File: src/rtl/cs_pkg.sv
// Shared CSR definitions for the machine-mode CSR file: addresses, access ops,
// mstatus/mie/mip bit positions and fixed identification values.
package cs_pkg;

  // CSR addresses
  localparam logic [11:0] CSR_MSTATUS   = 12'h300;
  localparam logic [11:0] CSR_MISA      = 12'h301;
  localparam logic [11:0] CSR_MIE       = 12'h304;
  localparam logic [11:0] CSR_MTVEC     = 12'h305;
  localparam logic [11:0] CSR_MSCRATCH  = 12'h340;
  localparam logic [11:0] CSR_MEPC      = 12'h341;
  localparam logic [11:0] CSR_MCAUSE    = 12'h342;
  localparam logic [11:0] CSR_MTVAL     = 12'h343;
  localparam logic [11:0] CSR_MIP       = 12'h344;
  localparam logic [11:0] CSR_MCYCLE    = 12'hB00;
  localparam logic [11:0] CSR_MINSTRET  = 12'hB02;
  localparam logic [11:0] CSR_MCYCLEH   = 12'hB80;
  localparam logic [11:0] CSR_MINSTRETH = 12'hB82;
  localparam logic [11:0] CSR_CYCLE     = 12'hC00;
  localparam logic [11:0] CSR_INSTRET   = 12'hC02;
  localparam logic [11:0] CSR_CYCLEH    = 12'hC80;
  localparam logic [11:0] CSR_INSTRETH  = 12'hC82;
  localparam logic [11:0] CSR_MVENDORID = 12'hF11;
  localparam logic [11:0] CSR_MARCHID   = 12'hF12;
  localparam logic [11:0] CSR_MIMPID    = 12'hF13;
  localparam logic [11:0] CSR_MHARTID   = 12'hF14;

  // CSR access operations as sent by the decoder
  typedef enum logic [1:0] {
    CSR_OP_READ  = 2'b00,
    CSR_OP_WRITE = 2'b01,
    CSR_OP_SET   = 2'b10,
    CSR_OP_CLEAR = 2'b11
  } csr_op_e;

  // Register bit positions
  localparam int MSTATUS_MIE_BIT  = 3;
  localparam int MSTATUS_MPIE_BIT = 7;
  localparam int MSTATUS_MPP_LSB  = 11;
  localparam int MIE_MEIE_BIT     = 11;
  localparam int MIP_MEIP_BIT     = 11;

  localparam logic [31:0] MISA_RV32I  = 32'h4000_0100;
  localparam logic [1:0]  PRIV_M      = 2'b11;
  // Clears bits 1:0 of mepc/mtvec (word aligned, direct mode)
  localparam logic [31:0] ALIGN_MASK  = 32'hFFFF_FFFC;

  // Read-modify-write result of a CSR instruction
  function automatic logic [31:0] csr_modify(input logic [1:0] op,
                                             input logic [31:0] old_val,
                                             input logic [31:0] operand);
    logic [31:0] res;
    res = old_val;
    case (op)
      CSR_OP_WRITE: res = operand;
      CSR_OP_SET:   res = old_val | operand;
      CSR_OP_CLEAR: res = old_val & ~operand;
      default:      res = old_val;
    endcase
    return res;
  endfunction

endpackage

File: src/rtl/cs_registers_m_counter64.sv
// Up to 64-bit event counter exposed as two 32-bit CSR halves. A write to
// either half replaces that half and drops the increment for that cycle.
module cs_counter64 #(
  parameter int C_CNT_WIDTH = 64
) (
  input  logic        clk_i,
  input  logic        resetb_i,
  input  logic        clk_en_i,
  input  logic        inc_i,
  input  logic        wr_lo_i,
  input  logic        wr_hi_i,
  input  logic [31:0] wdata_i,
  output logic [31:0] lo_o,
  output logic [31:0] hi_o
);

  localparam int HI_W = C_CNT_WIDTH - 32;

  logic [C_CNT_WIDTH-1:0] cnt_q;
  logic [C_CNT_WIDTH-1:0] cnt_d;

  // Next count: CSR half-write wins over the increment; wraps naturally
  always_comb begin
    cnt_d = cnt_q;
    if (wr_lo_i) begin
      cnt_d[31:0] = wdata_i;
    end else if (wr_hi_i) begin
      cnt_d[C_CNT_WIDTH-1:32] = wdata_i[HI_W-1:0];
    end else if (inc_i) begin
      cnt_d = cnt_q + C_CNT_WIDTH'(1);
    end
  end

  // Count register, held while the clock enable is low
  always_ff @(posedge clk_i or negedge resetb_i) begin
    if (!resetb_i) begin
      cnt_q <= '0;
    end else if (clk_en_i) begin
      cnt_q <= cnt_d;
    end
  end

  assign lo_o = cnt_q[31:0];

  // Upper half zero-extended; unimplemented bits read as 0
  always_comb begin
    hi_o = '0;
    hi_o[HI_W-1:0] = cnt_q[C_CNT_WIDTH-1:32];
  end

endmodule

File: src/rtl/cs_registers_m.sv
// Machine-mode CSR file: trap registers, mcycle/minstret counters, CSR
// read-modify-write with illegal-access detection, trap entry and MRET.
module cs_registers_m
  import cs_pkg::*;
#(
  parameter int          C_XLEN        = 32,
  parameter int          C_CNT_WIDTH   = 64,
  parameter logic [31:0] C_HART_ID     = 32'd0,
  parameter logic [31:0] C_MTVEC_RESET = 32'h0000_0000
) (
  input  logic              clk_i,
  input  logic              clk_en_i,
  input  logic              resetb_i,
  input  logic              access_i,
  input  logic [1:0]        op_i,
  input  logic [11:0]       addr_i,
  input  logic [C_XLEN-1:0] data_i,
  output logic [C_XLEN-1:0] data_o,
  output logic              illegal_access_o,
  output logic [1:0]        hpl_o,
  input  logic              instret_i,
  input  logic              trap_i,
  input  logic [C_XLEN-1:0] trap_cause_i,
  input  logic [C_XLEN-1:0] trap_pc_i,
  input  logic [C_XLEN-1:0] trap_val_i,
  input  logic              mret_i,
  input  logic              irq_ext_i,
  output logic              irq_pending_o,
  output logic [C_XLEN-1:0] trap_vector_o,
  output logic [C_XLEN-1:0] epc_o
);

  logic        mstatus_mie_q,  mstatus_mie_d;
  logic        mstatus_mpie_q, mstatus_mpie_d;
  logic        mie_meie_q,     mie_meie_d;
  logic        irq_pending_q,  irq_pending_d;
  logic [31:0] mtvec_q,    mtvec_d;
  logic [31:0] mscratch_q, mscratch_d;
  logic [31:0] mepc_q,     mepc_d;
  logic [31:0] mcause_q,   mcause_d;
  logic [31:0] mtval_q,    mtval_d;

  logic [31:0] mcycle_lo, mcycle_hi, minstret_lo, minstret_hi;
  logic [31:0] csr_rdata, csr_wdata;
  logic        csr_hit, csr_wr;

  // Address decode and read mux (value before this cycle's update)
  always_comb begin
    csr_rdata = '0;
    csr_hit   = 1'b1;
    case (addr_i)
      CSR_MSTATUS: begin
        csr_rdata[MSTATUS_MIE_BIT]               = mstatus_mie_q;
        csr_rdata[MSTATUS_MPIE_BIT]              = mstatus_mpie_q;
        csr_rdata[MSTATUS_MPP_LSB +: 2]          = PRIV_M;
      end
      CSR_MISA:                        csr_rdata = MISA_RV32I;
      CSR_MIE:                         csr_rdata[MIE_MEIE_BIT] = mie_meie_q;
      CSR_MTVEC:                       csr_rdata = mtvec_q;
      CSR_MSCRATCH:                    csr_rdata = mscratch_q;
      CSR_MEPC:                        csr_rdata = mepc_q;
      CSR_MCAUSE:                      csr_rdata = mcause_q;
      CSR_MTVAL:                       csr_rdata = mtval_q;
      CSR_MIP:                         csr_rdata[MIP_MEIP_BIT] = irq_ext_i;
      CSR_MCYCLE,    CSR_CYCLE:        csr_rdata = mcycle_lo;
      CSR_MCYCLEH,   CSR_CYCLEH:       csr_rdata = mcycle_hi;
      CSR_MINSTRET,  CSR_INSTRET:      csr_rdata = minstret_lo;
      CSR_MINSTRETH, CSR_INSTRETH:     csr_rdata = minstret_hi;
      CSR_MVENDORID, CSR_MARCHID,
      CSR_MIMPID:                      csr_rdata = '0;
      CSR_MHARTID:                     csr_rdata = C_HART_ID;
      default:                         csr_hit   = 1'b0;
    endcase
  end

  // Read-only space is addr[11:10]=11; any modifying op there is illegal
  assign illegal_access_o = access_i &
                            (~csr_hit | ((addr_i[11:10] == 2'b11) && (op_i != CSR_OP_READ)));
  assign csr_wr    = access_i & ~illegal_access_o & (op_i != CSR_OP_READ);
  assign csr_wdata = csr_modify(op_i, csr_rdata, data_i);

  // Next state: trap beats MRET beats CSR write
  always_comb begin
    mstatus_mie_d  = mstatus_mie_q;
    mstatus_mpie_d = mstatus_mpie_q;
    mie_meie_d     = mie_meie_q;
    mtvec_d        = mtvec_q;
    mscratch_d     = mscratch_q;
    mepc_d         = mepc_q;
    mcause_d       = mcause_q;
    mtval_d        = mtval_q;
    irq_pending_d  = mstatus_mie_q & mie_meie_q & irq_ext_i;
    if (trap_i) begin
      mepc_d         = trap_pc_i & ALIGN_MASK;
      mcause_d       = trap_cause_i;
      mtval_d        = trap_val_i;
      mstatus_mpie_d = mstatus_mie_q;
      mstatus_mie_d  = 1'b0;
    end else if (mret_i) begin
      mstatus_mie_d  = mstatus_mpie_q;
      mstatus_mpie_d = 1'b1;
    end else if (csr_wr) begin
      case (addr_i)
        CSR_MSTATUS: begin
          mstatus_mie_d  = csr_wdata[MSTATUS_MIE_BIT];
          mstatus_mpie_d = csr_wdata[MSTATUS_MPIE_BIT];
        end
        CSR_MIE:      mie_meie_d = csr_wdata[MIE_MEIE_BIT];
        CSR_MTVEC:    mtvec_d    = csr_wdata & ALIGN_MASK;
        CSR_MSCRATCH: mscratch_d = csr_wdata;
        CSR_MEPC:     mepc_d     = csr_wdata & ALIGN_MASK;
        CSR_MCAUSE:   mcause_d   = csr_wdata;
        CSR_MTVAL:    mtval_d    = csr_wdata;
        default: ;
      endcase
    end
  end

  // State registers with asynchronous reset and clock enable
  always_ff @(posedge clk_i or negedge resetb_i) begin
    if (!resetb_i) begin
      mstatus_mie_q  <= 1'b0;
      mstatus_mpie_q <= 1'b0;
      mie_meie_q     <= 1'b0;
      irq_pending_q  <= 1'b0;
      mtvec_q        <= C_MTVEC_RESET & ALIGN_MASK;
      mscratch_q     <= '0;
      mepc_q         <= '0;
      mcause_q       <= '0;
      mtval_q        <= '0;
    end else if (clk_en_i) begin
      mstatus_mie_q  <= mstatus_mie_d;
      mstatus_mpie_q <= mstatus_mpie_d;
      mie_meie_q     <= mie_meie_d;
      irq_pending_q  <= irq_pending_d;
      mtvec_q        <= mtvec_d;
      mscratch_q     <= mscratch_d;
      mepc_q         <= mepc_d;
      mcause_q       <= mcause_d;
      mtval_q        <= mtval_d;
    end
  end

  // Counters update regardless of trap/MRET in the same cycle
  cs_counter64 #(.C_CNT_WIDTH(C_CNT_WIDTH)) u_mcycle (
    .clk_i    (clk_i),
    .resetb_i (resetb_i),
    .clk_en_i (clk_en_i),
    .inc_i    (1'b1),
    .wr_lo_i  (csr_wr && (addr_i == CSR_MCYCLE)),
    .wr_hi_i  (csr_wr && (addr_i == CSR_MCYCLEH)),
    .wdata_i  (csr_wdata),
    .lo_o     (mcycle_lo),
    .hi_o     (mcycle_hi)
  );

  cs_counter64 #(.C_CNT_WIDTH(C_CNT_WIDTH)) u_minstret (
    .clk_i    (clk_i),
    .resetb_i (resetb_i),
    .clk_en_i (clk_en_i),
    .inc_i    (instret_i),
    .wr_lo_i  (csr_wr && (addr_i == CSR_MINSTRET)),
    .wr_hi_i  (csr_wr && (addr_i == CSR_MINSTRETH)),
    .wdata_i  (csr_wdata),
    .lo_o     (minstret_lo),
    .hi_o     (minstret_hi)
  );

  assign data_o        = csr_rdata;
  assign hpl_o         = PRIV_M;
  assign irq_pending_o = irq_pending_q;
  assign trap_vector_o = mtvec_q;
  assign epc_o         = mepc_q;

endmodule
File: config.mk
export PLATFORM = ihp-sg13g2
export DESIGN_NAME = cs_registers_m
export DESIGN_NICKNAME = d
export VERILOG_FILES = /design/src/rtl/cs_pkg.sv /design/src/rtl/cs_registers_m_counter64.sv /design/src/rtl/cs_registers_m.sv
export SDC_FILE = /design/constraint.sdc
export NUM_CORES = 1
export LEC_CHECK = 0
export BUFFER_PORTS_ARGS = -buffer_cell sg13g2_buf_1
export CAP_MARGIN = 30
export CORE_UTILIZATION = 34
export CTS_BUF_LIST = sg13g2_buf_8
export DETAILED_ROUTE_END_ITERATION = 8
export GPL_TIMING_DRIVEN = 0
export PLACE_DENSITY_LB_ADDON = 0.12
export SLEW_MARGIN = 40
export SYNTH_ARGS = -nofsm -noshare
export SYNTH_HDL_FRONTEND = slang
export SYNTH_HIERARCHICAL = 1
export SYNTH_SLANG_ARGS = --single-unit
File: constraint.sdc
create_clock -name clk_i -period 3.2 [get_ports clk_i]
set_clock_uncertainty 0.1 [all_clocks]
set_input_delay 0.64 -clock clk_i [delete_from_list [all_inputs] [get_ports clk_i]]
set_output_delay 0.64 -clock clk_i [all_outputs]
set_load 0.05 [all_outputs]
==> results.md, run 1 <==
- Slew Viols, Final: 0
- Critical Setup Path Class: primary input to primary output
- Worst setup EP type: primary output
- Clock-pin slew on the worst setup and hold paths: roughly 30 ps
- CP max-delay cell: nand3_1
- Pwr dens: 206 nW/um^2
- Crit-path max cell delay: between 200 and 250 ps
- Largest net degree at the start of global routing: 9
- Hold_buf cts: 0
- Leakage: approximately 4200 nW
- DIE AREA: 131000 sq um
- VDD IR max: just over 9000 uV
- Vias in the first global route: 22400
- CP Cell Sequence: buf_8 > buf_2 > nor2_2 > and4_1 > buf_2 > buf_4 > buf_4 > buf_2 > buf_2 > nand3_1 > nand3b_1 > buf_4 > buf_2
- Post-Syn Area: roughly 36000 sq um
- Tot GR Track Use: 15.0%
- Share of layout cells above drive strength 1: 11.0%
- Worst slew pin tran: around 640 ps
- DPL Wire Length: around 130 mm
- Compound-Gate Fraction of Synth Area: approximately a fifth
- Setup TNS: 0 ps
- Vias: ~24000
- Startpoint types: primary input
- Most common cell after layout, fill and taps aside: buf_1
- Die height: approximately 360 um
- Initial antenna violation count: 2
- DRC: 0
- Clk sinks: between 200 and 300
- Initial DRC Count: around 2600
- XOR/XNOR share of the synthesized area: 0.0798%
- Mean Syn Cell Area: ~14 sq um
- Nets: roughly 3300
- DR top layer: Metal5
- WP data required: 2460 ps
- Simple-Gate Fraction of Synth Area: 30.1%
- Area of the multi-input gates: 19500 sq um
- Max_slew headroom: 74.6%
- Most frequent cells in the layout: 533 x buf_1, 317 x o21ai_1, 288 x dfrbpq_1
- Post-synthesis sequential area ratio: between 30% and 40%
- Post-synthesis cell type count: 40
- Synth Warn #: 5
- Yosys reg bits: 288
- Io pins: 250
- Clk buf depth: 3
- Crit path DAT: between 2000 and 2500 ps
- I/O Buffers: 232
- Metal4 wire length: around 16 mm
- FF/Latch Area: ~14000 sq um
- FP Rows: 86
- Worst Path Buf+Inv: 9
- Antenna cells: 0
- Metal2 wire length: 67.9 mm
- Largest family of logic cells by synthesized area: simple AND/OR/NAND/NOR gates
- CTS tree: done
- Via/cell ratio: 7.72
- Filler cell count in the final layout: roughly 6900
- Hold WS: ~190 ps
- Starting density of the core: 34.3%
- Grt ovf: 0
- Status: finished clean
- H-tree Lvls: 3
- Routability Congestion: about 0.56
- Final period utilization: 98.5%
- Final Hold Fails: 0
- Critical Path Fanout Max: 8
- Metal3 routed WL: 71.9 mm
- Final min period: around 3200 ps
- Core ar.: approximately 110000 sq um
- Unrepaired setup endpoints after global routing: no
- Global-route wire length before repair: approximately 210 mm
- Max-fanout violation count: 0
- Max Cap Viol: 0
- 1st-pass router iterations: 5
- Die width: around 360 um
- Hold crit path type: flip-flop to flip-flop
- Mux cell area share after synthesis: about 3.6%
- WL/cell: between 50 and 60 um
- Most used DFF post-synth: dfrbpq_1
- Layout area overhead: 15.2%
- Root buf cell: buf_8
- TritonCTS buffer count: 46
- Worst skew pair latency: 330 ps
- Setup Viol. Count Final: 0
- Critical path's top delay family: buffers and inverters
- CP most frequent cell: buf_2
- Num tapcells: 0
- Maximum clock rate: approximately 320 MHz
- Post-Route WL: between 150 and 200 mm
- Final ANT Viol Nets: 0
- Cells after Synth: 2553
## cell type report
| type | instances | area share (%) |
|---|---|---|
| multi-input cells | 1909 | 46.5 |
| flip-flops and latches | 288 | 33.7 |
| repair buffers | 501 | 9.67 |
| plain buffers | 253 | 5.91 |
| clock buffers | 50 | 2.81 |
| inverters | 97 | 1.29 |
| tie cells | 8 | 0.139 |
| clock inverters | 5 | 0.0649 |
## timing repair
item	CTS	global route
setup buffers	18	17
pin swaps	10	12
gates cloned	0	0
endpoints found under the setup margin	220	144
gates resized for setup	102	71
## per-layer routing
layer   GRT usage [%]  up-vias
Metal5         0.0545        -
Metal1              -    10600
Metal4           2.44       58
Metal2           34.2    11800
Metal3           24.4     1515
## state kept, by name, indices dropped and copies added (netlist names)
name,cells
u_mcycle/cnt_q,64
u_minstret/cnt_q,64
mcause_q,32
mscratch_q,32
mtval_q,32
epc_o,30
trap_vector_o,30
irq_pending_o,1
mie_meie_q,1
mstatus_mie_q,1
mstatus_mpie_q,1
## synth_stat cells (all sizes together) (18+ instances only)
cell type  count  area, sq um
a21o          29          368
a21oi        198         1800
a221oi        79         1150
a22oi         73          792
and2          62          562
and3         103         1310
and4          36          523
buf          257         2440
dfrbpq       288        14100
inv           97          535
mux2          58         1050
nand2        204         1500
nand2b        26          236
nand3        137         1240
nand3b        18          229
nand4         72          784
nor2         199         1470
nor2b         37          339
nor3         138         1330
nor4          75         1000
o21ai        317         2880
or2           19          174
## cell families (layout without fill, tap and decap cells)
logic type	count (synthesis)	count (layout)
XOR/XNOR	2	2
flip-flops	288	288
multiplexers	65	65
buffers and inverters	354	906
other	2	8
AO/OA/AOI/OAI	696	696
AND/OR/NAND/NOR	1146	1146
## power by group
group | internal, mW | switching (mW)
logic | 0.344 | 0.795
registers | 5.12 | 0.173
clock network | 1.16 | 1.06
## stage by stage
step,power [mW],cells,setup slack [ps],instance area (sq um),utilization [%]
4_1_cts,8.58,3097,0.678,41500,39.1
3_5_place_dp,6.41,3025,-1370,39800,37.5
6_report,8.66,3111,48.9,41900,39.4
5_1_grt,8.85,3111,2.62,41900,39.4
3_3_place_gp,6.45,2791,-5500,38100,35.9
2_1_floorplan,5.84,2559,480,36400,-
## final timing paths
path                            slack, ps                                to  cells past startpoint                           from
worst max-delay path                   50                        data_o[20]                     13                     addr_i[10]
worst min-delay path                  190        mscratch_q[12]$_DFFE_PN0P_                      2     mscratch_q[12]$_DFFE_PN0P_
worst max register to register        860    u_mcycle/cnt_q[54]$_DFFE_PN0P_                     11  u_mcycle/cnt_q[0]$_DFFE_PN0P_
worst min register to register        190        mscratch_q[12]$_DFFE_PN0P_                      2     mscratch_q[12]$_DFFE_PN0P_
max in group asynchronous            1370  u_minstret/cnt_q[13]$_DFFE_PN0P_                      5                       resetb_i
min in group asynchronous             930            mtval_q[7]$_DFFE_PN0P_                      3                       resetb_i
## worst reg2reg max path, delay by kind of cell (launching register included)
family / cells / stage delay [ps]
compound gates: 1 / 130
buf+inv: 5 / 790
flops: 1 / 280
simple gates: 5 / 920
Power figures use the tool's default switching activity.
==> run 2: changes to the inputs <==
CTS_CLUSTER_DIAMETER = 150   (was default)
RECOVER_POWER = 100   (was default)
==> results.md, run 2 (synthesis results as in run 1) <==
- Status: finished clean
- VDD IR max: about 9000 uV
- Core ar.: about 110000 sq um
- Most common cell after layout, fill and taps aside: buf_1
- WP data required: approximately 2500 ps
- Clk buf depth: 3
- CP most frequent cell: buf_2
- Setup Viol. Count Final: 0
- Via/cell ratio: just under 8
- CTS tree: done
- Sw frac: a little under a quarter
- Share of layout cells above drive strength 1: approximately a tenth
- Hold crit path type: flip-flop to flip-flop
- TritonCTS buffer count: 45
- Max Cap Viol: 0
- Final period utilization: 98.3%
- Root buf cell: buf_8
- Leakage: around 4200 nW
- Most frequent cells in the layout: 564 x buf_1, 317 x o21ai_1, 288 x dfrbpq_1
- Crit path DAT: 2410 ps
- DRC: 0
- Int Pwr: 6.58 mW
- Setup TNS: 0 ps
- Largest net degree at the start of global routing: 9
- Die height: between 300 and 400 um
- Final ANT Viol Nets: 0
- Layout area overhead: 14.5%
- Critical Setup Path Class: primary input to primary output
- DIE AREA: about 130000 sq um
- Starting density of the core: between 30 and 40%
- Startpoint types: primary input
- Tot GR Track Use: 15.0%
- Worst slew pin tran: 626 ps
- I/O Buffers: 232
- Final min period: ~3100 ps
- 1st-pass router iterations: 5
- DPL Wire Length: around 130 mm
- Vias in the first global route: between 20000 and 25000
- CP max-delay cell: nand3_1
- Net Switching: 2.02 mW
- Post-Route WL: ~160 mm
- Slew Viols, Final: 0
- Clock share of power: 25.4%
- FP Rows: 86
- CP Cell Sequence: buf_8 > buf_2 > nor2_2 > and4_1 > buf_2 > buf_4 > buf_4 > buf_2 > buf_2 > nand3_1 > nand3b_1 > buf_4 > buf_2
- Hold_buf cts: 0
- Max-fanout violation count: 0
- WL/cell: just over 50 um
- Clock-pin slew on the worst setup and hold paths: about 30 ps
- Pwr dens: about 210 nW/um^2
- Logic pwr share: a little over an eighth
- Grt ovf: 0
- Max_slew headroom: roughly three quarters
- Seq pwr share: about 62%
- Clk sinks: ~290
- Initial antenna violation count: 1
- Worst skew pair latency: about 330 ps
- Tot Pwr: around 8.6 mW
- Leading registers by flop count: u_mcycle/cnt_q: 64 flops, u_minstret/cnt_q: 64 flops
- Routability Congestion: 0.560
- Final Hold Fails: 0
- H-tree Lvls: 3
- Die width: between 300 and 400 um
- Critical Path Fanout Max: 8
- Io pins: 250
- Nets: approximately 3200
- Crit-path max cell delay: 220 ps
- Maximum clock rate: about 320 MHz
- Vias: around 24000
- Initial DRC Count: ~2600
- Worst setup EP type: primary output
- Num tapcells: 0
- Global-route wire length before repair: ~210 mm
run 2: cell count changes in the layout (fill, tap and decap cells not counted), moves of 2 or more:
cell / before / now
nand2_1: 199 / 201
buf_1: 533 / 564
buf_2: 135 / 103
buf_8: 71 / 66
nor4_1: 51 / 53
nor3_1: 120 / 122
buf_4: 65 / 63
nor3_2: 18 / 16
nor4_2: 24 / 22
inv_1: 98 / 92
nand2_2: 5 / 3
run 2: timing repair:
item / in CTS / in global routing
pin swaps: 10 / 9
setup buffers: 18 / 11
gates resized for setup: 102 / 68
setup endpoints to repair: 220 / 142
run 2: worst paths after layout:
kind | slack [ps] | cells past startpoint | from | endpoint
worst max register to register | 880 | 11 | u_mcycle/cnt_q[0]$_DFFE_PN0P_ | u_mcycle/cnt_q[54]$_DFFE_PN0P_
worst min register to register | 190 | 2 | mtval_q[19]$_DFFE_PN0P_ | mtval_q[19]$_DFFE_PN0P_
worst min-delay path | 190 | 2 | mtval_q[19]$_DFFE_PN0P_ | mtval_q[19]$_DFFE_PN0P_
worst max-delay path | 50 | 13 | addr_i[10] | data_o[20]
max in group asynchronous | 1450 | 5 | resetb_i | u_minstret/cnt_q[13]$_DFFE_PN0P_
min in group asynchronous | 910 | 3 | resetb_i | mtval_q[2]$_DFFE_PN0P_
run 2: power groups by stage:
stage               logic [mW]  clock network [mW]  registers [mW]
floorplan                0.494                   0            5.34
global placement         0.998                   0            5.45
detailed placement        1.08                   0            5.33
CTS                       1.10                2.15            5.28
global route              1.20                2.29            5.30
finish                    1.13                2.19            5.29
run 2: worst max-delay path, delay by kind of cell:
family,cells,cell delay (ps)
and+or+nand+nor,4,650
buffers and inverters,9,1100
run 2: metal layers:
metal / global-route usage (%) / up-vias / wire, um
Metal1: - / 10600 / -
Metal2: 34.1 / 11800 / 67200
Metal3: 24.2 / 1539 / 71500
Metal5: 0.254 / - / 960
Metal4: 2.55 / 83 / 16600
run 2: final cells by class:
type / instances / area (sq um)
flip-flops and latches: 288 / 14100
tie cells: 8 / 58.1
multi-input cells: 1909 / 19400
clock buffers: 49 / 1160
repair buffers: 495 / 4000
fillers: 6948 / 64600
inverters: 97 / 541
plain buffers: 253 / 2360
diodes: 1 / 5.44
run 2: metrics by stage:
step / setup WS [ps] / util (%) / hold slack, ps / std cells / instance area (sq um)
finish: 54.0 / 39.2 / 185 / 3100 / 41700
CTS: 4.37 / 39.0 / 186 / 3091 / 41500
floorplan: 480 / - / 160 / 2559 / 36400
global route: -3.21 / 39.2 / 194 / 3099 / 41700
detailed placement: -1370 / 37.5 / 177 / 3025 / 39800
global placement: -5500 / 35.9 / 173 / 2791 / 38100
==> run 3: changes to the inputs <==
ABC_AREA = 1   (was default)
==> results.md, run 3 <==
- Status: complete, but fails checks
- Failing checks: setup timing
- Yosys reg bits: ~290
- Area contributors post-synth: dfrbpq_1 39%, nand2_1 21%, nand3_1 6.1%
- Metal2 wire length: between 50 and 60 mm
- Synth Warn #: 5
- WL/cell: roughly 42 um
- Crit-path max cell delay: approximately 320 ps
- VDD IR max: between 8000 and 9000 uV
- Setup Viol. Count Final: 1
- Die height: 361 um
- DRC: 0
- Setup slack at placement: -1360 ps
- Max_slew headroom: approximately 75%
- Post-Route WL: approximately 150 mm
- Post-synthesis cell type count: 32
- CTS tree: done
- Slew Viols, Final: 0
- Layout area overhead: 14.0%
- WP data required: between 2000 and 2500 ps
- Post-synthesis sequential area ratio: roughly 39%
- Maximum clock rate: between 300 and 400 MHz
- Die width: about 360 um
- Most used DFF post-synth: dfrbpq_1
- Metal3 routed WL: 75.7 mm
- Max-fanout violation count: 0
- Worst setup EP type: primary output
- Tot GR Track Use: roughly 14%
- FP Rows: 85
- Critical Setup Path Class: primary input to primary output
- Via/cell ratio: 6.48
- Share of layout cells above drive strength 1: 8.65%
- DIE AREA: around 130000 sq um
- H-tree Lvls: 3
- Initial antenna violation count: 0
- Placed cell area: around 39000 sq um
- Hold crit path type: flip-flop to flip-flop
- Worst Path Buf+Inv: 6
- Final min period: 3220 ps
- Area of the multi-input gates: about 19000 sq um
- CP most frequent cell: buf_1
- I/O Buffers: between 200 and 250
- Cell with the most instances after synthesis: nand2_1
- DPL Wire Length: around 120 mm
- Io pins: 250
- Vias: roughly 23000
- Root buf cell: buf_8
- Worst slew pin tran: 625 ps
- Max Cap Viol: 0
- Critical path's top delay family: buffers and inverters
- 1st-pass router iterations: 5
- Most common cell after layout, fill and taps aside: nand2_1
- Synth cell count leaders: 1032 x nand2_1, 288 x dfrbpq_1, 254 x inv_1, 243 x nand3_1, 224 x o21ai_1
- Grt ovf: 0
- Core ar.: around 100000 sq um
- Leading registers by flop count: u_mcycle/cnt_q: 64 flops, u_minstret/cnt_q: 64 flops
- Filler cell count in the final layout: roughly 7000
- Final Hold Fails: 0
- Worst skew pair latency: around 330 ps
- Final ANT Viol Nets: 0
- Antenna cells: 0
- TritonCTS buffer count: 45
- Startpoint types: primary input
- Metal4 wire length: 8.08 mm
- Routability Congestion: 0.596
- CP max-delay cell: nor2_1
- Nets: between 3000 and 4000
- Critical Path Fanout Max: 8
- Clk sinks: around 290
- Leakage: 4070 nW
- Starting density of the core: 34.5%
- Initial DRC Count: around 1800
- FF/Latch Area: 14100 sq um
- Num tapcells: 0
- Mean Syn Cell Area: between 10 and 15 sq um
- Post-Syn Area: ~36000 sq um
- Share of the synthesized area in the top cell type: between 30% and 40%
- Crit path DAT: around 2500 ps
- CP Cell Sequence: buf_1 > inv_1 > nand3_1 > buf_1 > nor2_2 > nand2_2 > buf_1 > buf_1 > nor2b_1 > nor2_1 > nand3_1 > buf_1
- Slack of the critical path: -17.5 ps
- Pwr dens: roughly 240 nW/um^2
- Cells after Synth: 2957
- Clock-pin slew on the worst setup and hold paths: ~30 ps
- Final period utilization: 101%
- Most frequent cells in the layout: 1012 x nand2_1, 509 x buf_1, 288 x dfrbpq_1
- Largest net degree at the start of global routing: 11
- Cell area after layout: around 41000 sq um
- Global-route wire length before repair: between 150 and 200 mm
- Vias in the first global route: between 20000 and 25000
- Clk buf depth: 3
- Dominant cell type by area after synthesis: dfrbpq_1
run 3: cell types whose count changed after synthesis, moves of 79 or more:
cell / delta
inv_1: +159
a221oi_1: -79
and3_1: -101
nand2_1: +832
nand3_1: +106
o21ai_1: -93
run 3: repair_timing:
item,CTS,global route
endpoints found under the setup margin,181,165
setup buffers,7,27
resized for setup,60,71
hold buffers,0,0
pin swaps,9,23
hold endpoints to repair,0,0
run 3: layout make-up:
cell class                      count  area share (%)
Buffer                            162            3.64
Sequential cell                   288            34.3
Inverter                          262            3.52
Tie cell                            8           0.141
Timing Repair Buffer              468            8.89
Multi-Input combinational cell   2242            46.7
Clock buffer                       49            2.81
run 3: worst register-to-register path, stage delays in order (launching register included):
cell and delay (ps):
dfrbpq_1 240, nand2_2 90, nor3_2 70, nand4_1 230, nor3_2 220, nand4_1 300
nor3_2 290, nand2_1 170, nor2_1 140, nand2_1 120, nor3_2 140, nand4_1 140
buf_2 110, nor3_2 140, nand3_1 110, nand2_1 50, nand3_1 70, nand2_1 50
o21ai_1 50
run 3: per-stage QoR:
stage | power [mW] | hold WS [ps] | utilization (%) | std cells | TNS (ps)
after floorplan | 6.81 | 169 | - | 2963 | 0
after global placement | 7.54 | 182 | 36.2 | 3201 | -1563830
after detailed placement | 7.49 | 183 | 37.6 | 3396 | -150910
after CTS | 9.62 | 194 | 38.9 | 3451 | 0
after global routing | 9.99 | 207 | 39.4 | 3479 | -23.6
final | 9.71 | 193 | 39.4 | 3479 | -17.5
run 3: path summary, 6_finish.rpt:
kind | from | to | slack, ps | depth (start not counted)
max in group asynchronous | resetb_i | mtval_q[17]$_DFFE_PN0P_ | 1230 | 6
worst min register to register | mtval_q[14]$_DFFE_PN0P_ | mtval_q[14]$_DFFE_PN0P_ | 190 | 2
min in group asynchronous | resetb_i | mscratch_q[21]$_DFFE_PN0P_ | 980 | 3
worst min-delay path | mtval_q[14]$_DFFE_PN0P_ | mtval_q[14]$_DFFE_PN0P_ | 190 | 2
worst max register to register | u_mcycle/cnt_q[1]$_DFFE_PN0P_ | u_mcycle/cnt_q[58]$_DFFE_PN0P_ | 230 | 18
worst max-delay path | addr_i[0] | data_o[26] | -20 | 12
run 3: metal layers:
metal	part of all wire, %	track usage, %
Metal2	41	28.6
Metal3	52	26.6
Metal4	5.6	0.884
Metal5	1.4	0.658
run 3: cell families after synthesis:
logic type      share of synthesized area, %
simple gates                            38.8
xor+xnor                                2.97
compound gates                          11.1
other cells                           0.0402
buf+inv                                 8.08
flops                                   39.1
run 3: power breakdown:
| group | switching (mW) | internal [mW] |
|---|---|---|
| Sequential | 0.390 | 5.57 |
| Combinational | 1.02 | 0.535 |
| Clock | 1.06 | 1.13 |
| Total | 2.47 | 7.24 |
